--- config.mk ---
export PLATFORM = asap7
export DESIGN_NAME = fetch_seq
export DESIGN_NICKNAME = d
export VERILOG_FILES = /design/src/rtl/fetch_seq.sv
export SDC_FILE = /design/constraint.sdc
export NUM_CORES = 1
export LEC_CHECK = 0
export BUFFER_PORTS_ARGS = -buffer_cell BUFx2_ASAP7_75t_R
export CORE_ASPECT_RATIO = 1.25
export CORE_UTILIZATION = 45
export CORNER = WC
export DETAILED_ROUTE_END_ITERATION = 6
export PLACE_DENSITY = 0.71
export SETUP_SLACK_MARGIN = 10.0
export SLEW_MARGIN = 20
export SYNTH_ARGS = -nofsm -noshare
export SYNTH_HDL_FRONTEND = slang
export SYNTH_SLANG_ARGS = --single-unit
--- constraint.sdc ---
# times in ps, capacitances in fF
create_clock -name clk -period 480 [get_ports clk]
set_clock_uncertainty 10 [all_clocks]
set_input_delay 24 -clock clk [delete_from_list [all_inputs] [get_ports clk]]
set_output_delay 24 -clock clk [all_outputs]
set_load 1 [all_outputs]
--- src/rtl/fetch_seq.sv ---
// fetch_seq: instruction-fetch sequencer with a 2-entry valid/ready output buffer
// Ports: clk/reset (sync, active-high); pc -> instruction memory, instr <- memory data (same cycle);
//        redirect_valid/redirect_pc flush and reload the PC; instr_valid/instr_ready/instr_out/instr_pc
//        present the buffer head to decode; halted flags the HALT state.
// Optional: FETCH_STATS_EN adds fetch_count, a saturating count of pushed instructions.
module fetch_seq #(
    parameter logic [4:0]  RESET_PC  = 5'd0,
    parameter logic [31:0] HALT_WORD = 32'hFFFFFFFF
) (
    input  logic        clk,
    input  logic        reset,
    output logic [4:0]  pc,
    input  logic [31:0] instr,
    input  logic        redirect_valid,
    input  logic [4:0]  redirect_pc,
    output logic        instr_valid,
    input  logic        instr_ready,
    output logic [31:0] instr_out,
    output logic [4:0]  instr_pc,
`ifdef FETCH_STATS_EN
    output logic [15:0] fetch_count,
`endif
    output logic        halted
);
    typedef enum logic [1:0] {IDLE, RUN, HALT} state_t;
    state_t      r_state;
    logic [4:0]  r_pc;
    logic        r_halted;
    logic        r_head;
    logic [1:0]  r_count;
    logic [31:0] r_buf_instr [2];
    logic [4:0]  r_buf_pc    [2];
    logic        w_pop;
    logic        w_redir;
    logic        w_push;
    logic        w_halt;
    logic        w_tail;
    assign w_pop   = (r_count != 2'd0) && instr_ready;
    assign w_redir = redirect_valid && (r_state != IDLE);
    assign w_push  = (r_state == RUN) && !redirect_valid && (instr != HALT_WORD) && ((r_count != 2'd2) || w_pop);
    assign w_halt  = (r_state == RUN) && !redirect_valid && (instr == HALT_WORD);
    // With one entry the free slot is opposite the head; when empty or full it is the head slot itself
    assign w_tail  = r_head ^ (r_count == 2'd1);
    assign pc          = r_pc;
    assign halted      = r_halted;
    assign instr_valid = (r_count != 2'd0);
    assign instr_out   = r_buf_instr[r_head];
    assign instr_pc    = r_buf_pc[r_head];
    always_ff @(posedge clk) begin
        if (reset) begin
            r_state        <= IDLE;
            r_pc           <= RESET_PC;
            r_halted       <= 1'b0;
            r_head         <= 1'b0;
            r_count        <= 2'd0;
            r_buf_instr[0] <= 32'd0;
            r_buf_instr[1] <= 32'd0;
            r_buf_pc[0]    <= 5'd0;
            r_buf_pc[1]    <= 5'd0;
        end else if (w_redir) begin
            // Flush wins over any pop or push this cycle
            r_state  <= RUN;
            r_pc     <= redirect_pc;
            r_halted <= 1'b0;
            r_head   <= 1'b0;
            r_count  <= 2'd0;
        end else begin
            r_count <= r_count + 2'(w_push) - 2'(w_pop);
            r_head  <= r_head ^ w_pop;
            if (w_push) begin
                r_buf_instr[w_tail] <= instr;
                r_buf_pc[w_tail]    <= r_pc;
                r_pc                <= r_pc + 5'd1;
            end
            if (r_state == IDLE) begin
                r_state <= RUN;
            end else if (w_halt) begin
                r_state  <= HALT;
                r_halted <= 1'b1;
            end
        end
    end
`ifdef FETCH_STATS_EN
    logic [15:0] r_fetch_count;
    assign fetch_count = r_fetch_count;
    always_ff @(posedge clk) begin
        if (reset)
            r_fetch_count <= 16'd0;
        else if (w_push && !w_redir && r_fetch_count != 16'hFFFF)
            r_fetch_count <= r_fetch_count + 16'd1;
    end
`endif
endmodule

==> results.yml, run 1 <==
power:
  switching_share_pct: 26.0
  internal_power_uw: 284
  power_frac_comb_pct: 23.9
  seqPwrFrac_pct: 50.1
  p_sw_uw: 100
  p_leak_nw: 1060
  pwr-share-clk_pct: 25.9
  finalPower_uw: 385
  ir_drop_uv: 1940
  pwr_density_cell_mw_per_mm2: 5090
clock_network:
  htreeDepth: 3
  clock_sinks: 85
  insertion_delay_ps: 92
  cts_root_buf: "BUFx4"
  postCtsSetupBuffers: 0
  clk_pin_slew_ps: 36
  cts_buffers: 9
  cts_tree: "built"
  clk_path_buf_depth: 2
global_routing:
  grt_max_degree: 76
  grt_pass1_wl_mm: 1.96
  grt_pass1_vias: 4380
  track_usage_pct: 7.96
  overflow: 0
synth:
  synth_xor_xnor_area_share_pct: 1.28
  seq_area_frac_synth_pct: 39.7
  synthAdderAreaFrac_pct: 0
  synth_area_sq_um: 62.5
  synth-async-reset-ratio_pct: 0
  syn_area_per_cell_sq_um: 0.134
  syn-num-nets: 508
  synth-simple-area-share_pct: 13.5
  ys_ff_latch: 85
  synthFlopType: "DFFHQNx1"
  synthTopCellsByCount: "113 x OA21x2, 85 x DFFHQNx1, 74 x OAI21x1, 49 x NAND2x1, 48 x INVx1"
  synth-compound-area-share_pct: 34.4
  synth_comb_area_leader: "compound AO/OA/AOI/OAI gates"
  yosysTopAreaCellShare_pct: 39.7
  synthCells: 467
  synth.top_cells.by_area: "DFFHQNx1 40%, OA21x2 18%, OAI21x1 14%"
  ys_warn_count: 1
  yosysTopAreaCell: "DFFHQNx1"
  synth_most_common_cell: "OA21x2"
  synth_cell_types: 30
status:
  status: "completed"
layout:
  area_growth_pct: 21.3
  nets: 658
  final_layout_size_suffix_gt1_share_pct: 52.2
  diodes: 0
  design_area_sq_um: 75.7
  finish.utilization_pct: 55.8
route:
  via_per_inst: 6.28
  drt_wl_total_mm: 1.21
  drc: 0
  antenna_left: 0
  drtIter0Drc: 71
  firstDrtPassIters: 4
  dr_total_vias: 4502
  post_drt_wl_per_cell_um: 1.68
sta:
  post-route-min-period_ps: 457
  timing.fmax_mhz: 2190
  slew_viol_final: 0
  hold_slack_ps: 7.49
  final_hold_viol_count: 0
  slew_headroom_pct: 22.7
  setup_viol_count_final: 0
  final.setup.tns_ps: 0
  finalCritPeriodShare_pct: 95.1
  rsz0062_at_grt: "no"
  worstMarginPinSlew_ps: 247
hold_path:
  min_path_cells: 5
  min-delay-path-class: "in2reg"
die:
  num_rows: 48
  die_area_sq_um: 190
  die_height_um: 15.2
  ioPinCount: 85
  die_x_um: 12.5
  initial_utilization_pct: 46.0
  core_area_sq_um: 136
critical_path:
  worstPathRequired_ps: 543
  criticalPathCategory: "reg2reg"
  reg2reg_slack_ps: 23
  path_max_fanout: 24
  crit_end: "r_buf_instr[0][13]"
  crit-reg2reg-capture: "r_buf_instr[0][13]"
  worstRegToRegCells: 7
  endpoint_kind: "flop"
  r2r-start: "r_state[0]"
  crit_start: "r_state[0]"
  worstPathArrival_ps: 519
  start_kind: "flop"
flow_run:
  maxCapViolCount: 0
placement:
  place_hpwl_um: 822
  gp_congestion: 0.529
  dpl_cell_area_sq_um: 68.0
  portBuffers: 84
==> flip-flops by register name, indices dropped and copies added (netlist names) <==
signal	count
r_state	2
r_buf_pc	10
r_head	1
r_buf_instr	64
r_count	2
pc	5
halted	1
==> repair_timing <==
item | in CTS | in global routing
gates resized for setup | 1 | 2
setup endpoints to repair | 29 | 19
hold buffers | 76 | 2
pin swaps | 0 | 0
hold endpoints to repair | 72 | 2
==> metrics by stage <==
step	instances	setup WS [ps]
2_1_floorplan	467	46.0
3_3_place_gp	622	40.6
3_5_place_dp	622	33.2
4_1_cts	713	23.4
5_1_grt	717	13.8
6_report	717	23.5
==> power by group through the flow <==
stage | logic [mW] | clock network, mW | registers (mW)
floorplan | 0.0640 | 0 | 0.199
global placement | 0.0828 | 0 | 0.200
detailed placement | 0.0836 | 0 | 0.200
CTS | 0.0921 | 0.101 | 0.193
global route | 0.0973 | 0.106 | 0.194
finish | 0.0923 | 0.0999 | 0.193
==> logic make-up (layout without fill, tap and decap cells) <==
family / Yosys count / in the layout
compound gates: 198 / 198
xor+xnor: 5 / 5
simple gates: 93 / 93
buf+inv: 86 / 240
flops: 85 / 85
==> metal layers <==
| metal | vias to the layer above | track usage, % | routed length (um) |
|---|---|---|---|
| M1 | 1872 | - | - |
| M2 | 2397 | 16.2 | 443 |
| M3 | 179 | 16.8 | 628 |
| M4 | 54 | 3.08 | 87 |
| M5 | 0 | 2.50 | 45 |
| M6 | 0 | 0 | 0 |
| M7 | - | 0 | 0 |
==> area by class of cell <==
class | count | area [sq um]
Sequential cell | 85 | 24.8
Multi-Input combinational cell | 296 | 30.7
Inverter | 50 | 2.22
Clock buffer | 15 | 1.66
Fill cell | 680 | 60.0
Timing Repair Buffer | 175 | 13.5
Tap cell | 96 | 2.80
==> worst max-delay path, stage by stage, from the launching register on <==
cell	delay [ps]
DFFHQNx1	91
INVx1	28
AND3x1	54
NAND2x1	30
OR4x2	99
BUFx6f	56
OAI21x1	20
OA21x2	39
==> how the worst min path moves through the flow <==
stage	slack (ps)	start	endpoint
finish	7	redirect_valid	r_state[1]
floorplan	7	redirect_valid	r_state[1]
CTS	0.6	reset	halted
global route	2	redirect_valid	r_state[1]
detailed placement	40	redirect_valid	r_state[1]
global placement	40	redirect_valid	r_state[1]
==> cell usage in the layout (no fill, tap or decap), types with 2 or more instances in the layout <==
cell type / count
AND4x1: 12
BUFx6f: 6
BUFx2: 168
BUFx4: 10
DFFHQNx1: 84
INVx2: 2
AND3x1: 6
AO21x1: 3
XNOR2x2: 4
AND2x2: 8
AOI211x1: 2
NAND2x1: 49
BUFx10: 4
AO32x1: 2
OR3x1: 7
NOR2x1: 5
INVx1: 48
AOI21x1: 2
OAI21x1: 74
OA21x2: 113
OR4x2: 2
Power figures use the tool's default switching activity.
==> inputs of run 2 (changes only) <==
Clock period 480 ps to 560 ps, I/O delays scaled along.
==> run 2 against run 1 <==
Worst setup slack better by 54 ps; non-clock buffer count fell by 8; combinational power shrank 15%; sequential share of layout area increased by 0.28 points; critical path depth down 3; core utilization shrank 0.47 points; final area is 0.85% lower; critical path type is now reg2out; highest routed layer unchanged.
==> results.yml, run 2 (synthesis gave the netlist of run 1 again) <==
critical_path:
  start_kind: "flop"
  worstPathArrival_ps: 444
  criticalPathCategory: "reg2out"
  path_max_fanout: 75
  worstPathRequired_ps: 522
  endpoint_kind: "output port"
die:
  die_height_um: 15.2
  die_x_um: 12.5
  die_area_sq_um: 190
  core_area_sq_um: 136
  ioPinCount: 85
  initial_utilization_pct: 46.0
  num_rows: 48
placement:
  gp_congestion: 0.519
  place_hpwl_um: 805
  dpl.cell_count: 618
  portBuffers: 84
layout:
  largest_reg_flops: 64
  diodes: 0
  final_layout_size_suffix_gt1_share_pct: 51.6
  top_register: "r_buf_instr"
  area_growth_pct: 20.2
  nets: 650
  layout_common_cells: "160 x BUFx2, 113 x OA21x2, 84 x DFFHQNx1, 74 x OAI21x1, 49 x NAND2x1"
  instances_no_fill: 710
  final_common_cell: "BUFx2"
  finish.utilization_pct: 55.3
clock_network:
  clk_path_buf_depth: 2
  htreeDepth: 3
  cts_tree: "built"
  insertion_delay_ps: 93
  cts_root_buf: "BUFx4"
  cts_resized: 0
  clk_pin_slew_ps: 39
  cts_buffers: 9
  clock_sinks: 85
sta:
  final_hold_viol_count: 0
  rsz0062_at_grt: "no"
  final.setup.tns_ps: 0
  setup_viol_count_final: 0
  worstMarginPinSlew_ps: 215
  slew_viol_final: 0
  finalCritPeriodShare_pct: 86.1
  timing.fmax_mhz: 2070
  slew_headroom_pct: 32.9
  post-route-min-period_ps: 482
global_routing:
  grt_max_degree: 76
  overflow: 0
  track_usage_pct: 7.70
  grt_pass1_vias: 4451
  grt_pass1_wl_mm: 1.91
flow_run:
  maxCapViolCount: 0
power:
  p_sw_uw: 87.5
  pwr-share-clk_pct: 27.1
  switching_share_pct: 26.2
  internal_power_uw: 246
  power_frac_comb_pct: 23.4
  seqPwrFrac_pct: 49.5
  pwr_density_cell_mw_per_mm2: 4460
  p_leak_nw: 1050
  finalPower_uw: 335
  ir_drop_uv: 1700
route:
  wl_m4_um: 95
  m2_length_um: 418
  firstDrtPassIters: 3
  drtIter0Drc: 76
  drc: 0
  dr_total_vias: 4524
  post_drt_wl_per_cell_um: 1.64
  antenna_left: 0
  wl_m3_um: 606
  via_per_inst: 6.37
  drt_wl_total_mm: 1.17
hold_path:
  min-delay-path-class: "in2reg"
status:
  status: "completed"
## run 2: cell count changes in the layout (fill, tap and decap cells not counted), sizes merged
cell  previous run  this run
INV             50        52
BUF            190       181
## run 2: power groups by stage
stage	Combinational (mW)	Clock, mW	Sequential, mW
2_1_floorplan	0.0550	0	0.171
3_3_place_gp	0.0705	0	0.171
3_5_place_dp	0.0713	0	0.172
4_1_cts	0.0783	0.0917	0.166
5_1_grt	0.0824	0.0958	0.166
6_report	0.0782	0.0908	0.166
## run 2: final timing paths
path	end	slack, ps	cells after the start	startpoint
setup / recovery	instr_pc[1]	78	4	r_head
hold reg to reg	halted	82	1	halted
hold / removal	pc[2]	9	4	redirect_pc[2]
setup reg to reg	r_buf_instr[1][8]	93	7	r_count[0]
## run 2: timing repair
action                    4_1_cts  5_1_grt
hold endpoints to repair       71        0
setup buffers                   0        0
hold buffers                   74        0
## run 2: area by class of cell
| type | instances | area [sq um] |
|---|---|---|
| multi-input cells | 296 | 30.7 |
| flip-flops and latches | 85 | 24.8 |
| clock buffers | 14 | 1.68 |
| well taps | 96 | 2.80 |
| fillers | 702 | 60.7 |
| repair buffers | 167 | 12.7 |
| clock inverters | 2 | 0.146 |
| inverters | 50 | 2.22 |
## run 2: worst max-delay path, cell delays in order, from the launching register on
cell	delay (ps)
DFFHQNx3	119
BUFx5	104
NAND2x1	40
OA21x2	38
BUFx2	29
## run 2: routing by layer
metal	global-route usage [%]	up-vias	part of all wire, %
M7	0	-	0
M6	0	0	0
M5	2.54	0	3.8
M4	2.65	57	8.1
M3	16.4	210	52
M2	15.7	2400	36
M1	-	1857	-
## run 2: metrics by stage
step	area, sq um	setup slack [ps]	hold slack, ps
final	75.1	77.7	8.86
after detailed placement	67.5	97.6	45.0
after global placement	67.5	106	43.6
after floorplan	62.5	126	11.0
after CTS	74.8	74.4	5.58
after global routing	75.1	57.0	4.31
==> inputs of run 3 (changes only) <==
Settings changed: ABC_AREA set to 1.
==> run 3 against run 2 <==
Worst hold slack got worse by 4.3 ps; synthesized cell count fell by 3.2%; register-to-register slack got worse by 9 ps; global-route usage rose by 0.52 points; routed wire length rose by 1.1%; flip-flop and latch count did not move; clock-buffer cell count fell by 3; worst setup slack got worse by 10 ps; largest power group unchanged; highest routed layer unchanged.
==> results.yml, run 3 <==
route:
  drt_wl_total_mm: 1.18
  firstDrtPassIters: 4
  post_drt_wl_per_cell_um: 1.69
  dr_total_vias: 4275
  wl_m3_um: 589
  wl_m4_um: 88
  drtIter0Drc: 63
  antenna_left: 0
  drc: 0
  m2_length_um: 443
  via_per_inst: 6.12
die:
  die_x_um: 12.2
  die_area_sq_um: 180
  ioPinCount: 85
  die_height_um: 14.8
  num_rows: 46
  core_area_sq_um: 126
  initial_utilization_pct: 46.5
layout:
  layout_common_cells: "161 x BUFx2, 95 x INVx1, 84 x DFFHQNx1, 60 x AO22x2, 56 x NOR2x1"
  diodes: 0
  final_common_cell: "BUFx2"
  nets: 643
  instances_no_fill: 699
  top_register: "r_buf_instr"
  largest_reg_flops: 64
  area_growth_pct: 22.6
  final_layout_size_suffix_gt1_share_pct: 43.2
synth:
  yosysTopAreaCellShare_pct: 42.3
  ys_warn_count: 1
  syn_area_per_cell_sq_um: 0.130
  synth_area_sq_um: 58.6
  ys_ff_latch: 85
  synthCells: 452
  synth_cell_types: 21
  yosysTopAreaCell: "DFFHQNx1"
  syn-num-nets: 493
  synthTopCellsByCount: "95 x INVx1, 85 x DFFHQNx1, 60 x AO22x2, 56 x NOR2x1, 41 x AO21x1"
  synth-async-reset-ratio_pct: 0
  synthFlopType: "DFFHQNx1"
  synth.top_cells.by_area: "DFFHQNx1 42%, AO22x2 15%, NOR2x1 8.4%"
  seq_area_frac_synth_pct: 42.3
  synth_most_common_cell: "INVx1"
power:
  p_leak_nw: 886
  ir_drop_uv: 1600
  pwr_density_cell_mw_per_mm2: 4050
critical_path:
  path_max_fanout: 75
  endpoint_kind: "output port"
  criticalPathCategory: "reg2out"
  reg2reg_slack_ps: 84
  worstPathRequired_ps: 522
  worstPathArrival_ps: 455
  start_kind: "flop"
  r2r-start: "r_count[0]"
  max_stage_delay_ps: 113
  crit-reg2reg-capture: "r_buf_instr[0][21]"
  worstRegToRegCells: 7
  worstPathCellList: "BUFx5 -> NOR2x1 -> AO21x1 -> BUFx2"
  slowest_stage: "BUFx5"
clock_network:
  clk_path_buf_depth: 2
  clk_pin_slew_ps: 38
  htreeDepth: 3
  cts_root_buf: "BUFx4"
  cts_tree: "built"
  cts_buffers: 9
  insertion_delay_ps: 93
  clock_sinks: 85
sta:
  rsz0062_at_grt: "no"
  setup_viol_count_final: 0
  final.setup.tns_ps: 0
  final_hold_viol_count: 0
  slew_headroom_pct: 31.4
  worstMarginPinSlew_ps: 220
  slew_viol_final: 0
  finalCritPeriodShare_pct: 88.0
  post-route-min-period_ps: 493
  timing.fmax_mhz: 2030
placement:
  place_hpwl_um: 796
  gp_congestion: 0.524
  portBuffers: 84
  dpl.cell_count: 608
global_routing:
  grt_max_degree: 76
  overflow: 0
  grt_use_m3_pct: 17.4
  use_m4_pct: 2.11
  track_usage_pct: 8.22
  gr-usage-m2_pct: 16.7
  grt_pass1_wl_mm: 1.92
  grt_pass1_vias: 4358
  busiest_layer: "M3"
hold_path:
  min-delay-path-class: "in2reg"
  min_path_cells: 4
  whs_endpoint: "r_head"
  hp-start: "instr_ready"
status:
  status: "completed"
flow_run:
  maxCapViolCount: 0
## run 3: worst max path at each step
| stage | cells after the start | start | endpoint |
|---|---|---|---|
| after CTS | 4 | r_head | instr_out[26] |
| final | 4 | r_head | instr_out[25] |
| after floorplan | 9 | r_count[0] | r_buf_pc[0][3] |
| after detailed placement | 7 | r_count[0] | r_buf_instr[0][11] |
| after global routing | 4 | r_head | instr_out[27] |
| after global placement | 7 | r_count[0] | r_buf_instr[0][7] |
## run 3: kinds of logic (layout without fill, tap and decap cells)
group           Yosys count  count (layout)  share of synthesized area [%]
compound gates          135             135                           28.0
xor+xnor                  2               2                          0.547
buf+inv                 120             275                           12.5
flops                    85              85                           42.3
simple gates            110             110                           16.7
## run 3: power by group
part           total [mW]  switching, mW  internal (mW)
sequential          0.155        0.00335          0.151
clock              0.0835         0.0491         0.0343
combinational      0.0526         0.0267         0.0253
total               0.291         0.0791          0.211
## run 3: routing by layer
metal,part of all wire [%],up-vias
M2,38,2250
M7,0,-
M1,-,1763
M5,4.8,0
M3,50,201
M6,0,0
M4,7.5,61
## run 3: timing repair
action                    in CTS  in global routing
hold buffers                  73                  2
setup buffers                  0                  0
gates resized for setup        0                  0
hold endpoints to repair      72                  2
## run 3: area by class of cell
| cell class | count | area, sq um |
|---|---|---|
| inverter | 95 | 4.16 |
| clock buffer | 11 | 1.24 |
| sequential | 85 | 24.8 |
| tap | 92 | 2.68 |
| timing repair buffer | 164 | 12.0 |
| multi-input combinational | 247 | 26.5 |
| clock inverter | 5 | 0.394 |
| fill | 668 | 54.3 |
## run 3: critical path, delay by kind of cell, from the launching register on
family          cells  cell delay (ps)
flops               1               99
compound gates      1               43
simple gates        1               52
buf+inv             2              146
## run 3: per-stage QoR
step | cell area, sq um | total power, mW | setup WS [ps] | hold slack, ps | utilization (%)
after floorplan | 58.6 | 0.195 | 127 | 9.32 | -
after detailed placement | 64.7 | 0.206 | 88.9 | 49.7 | 51.3
final | 71.8 | 0.291 | 67.3 | 4.60 | 57.0
after CTS | 71.7 | 0.292 | 74.6 | 0.536 | 56.9
after global placement | 64.7 | 0.206 | 93.0 | 50.1 | 51.3
after global routing | 71.8 | 0.300 | 49.7 | 1.26 | 57.0
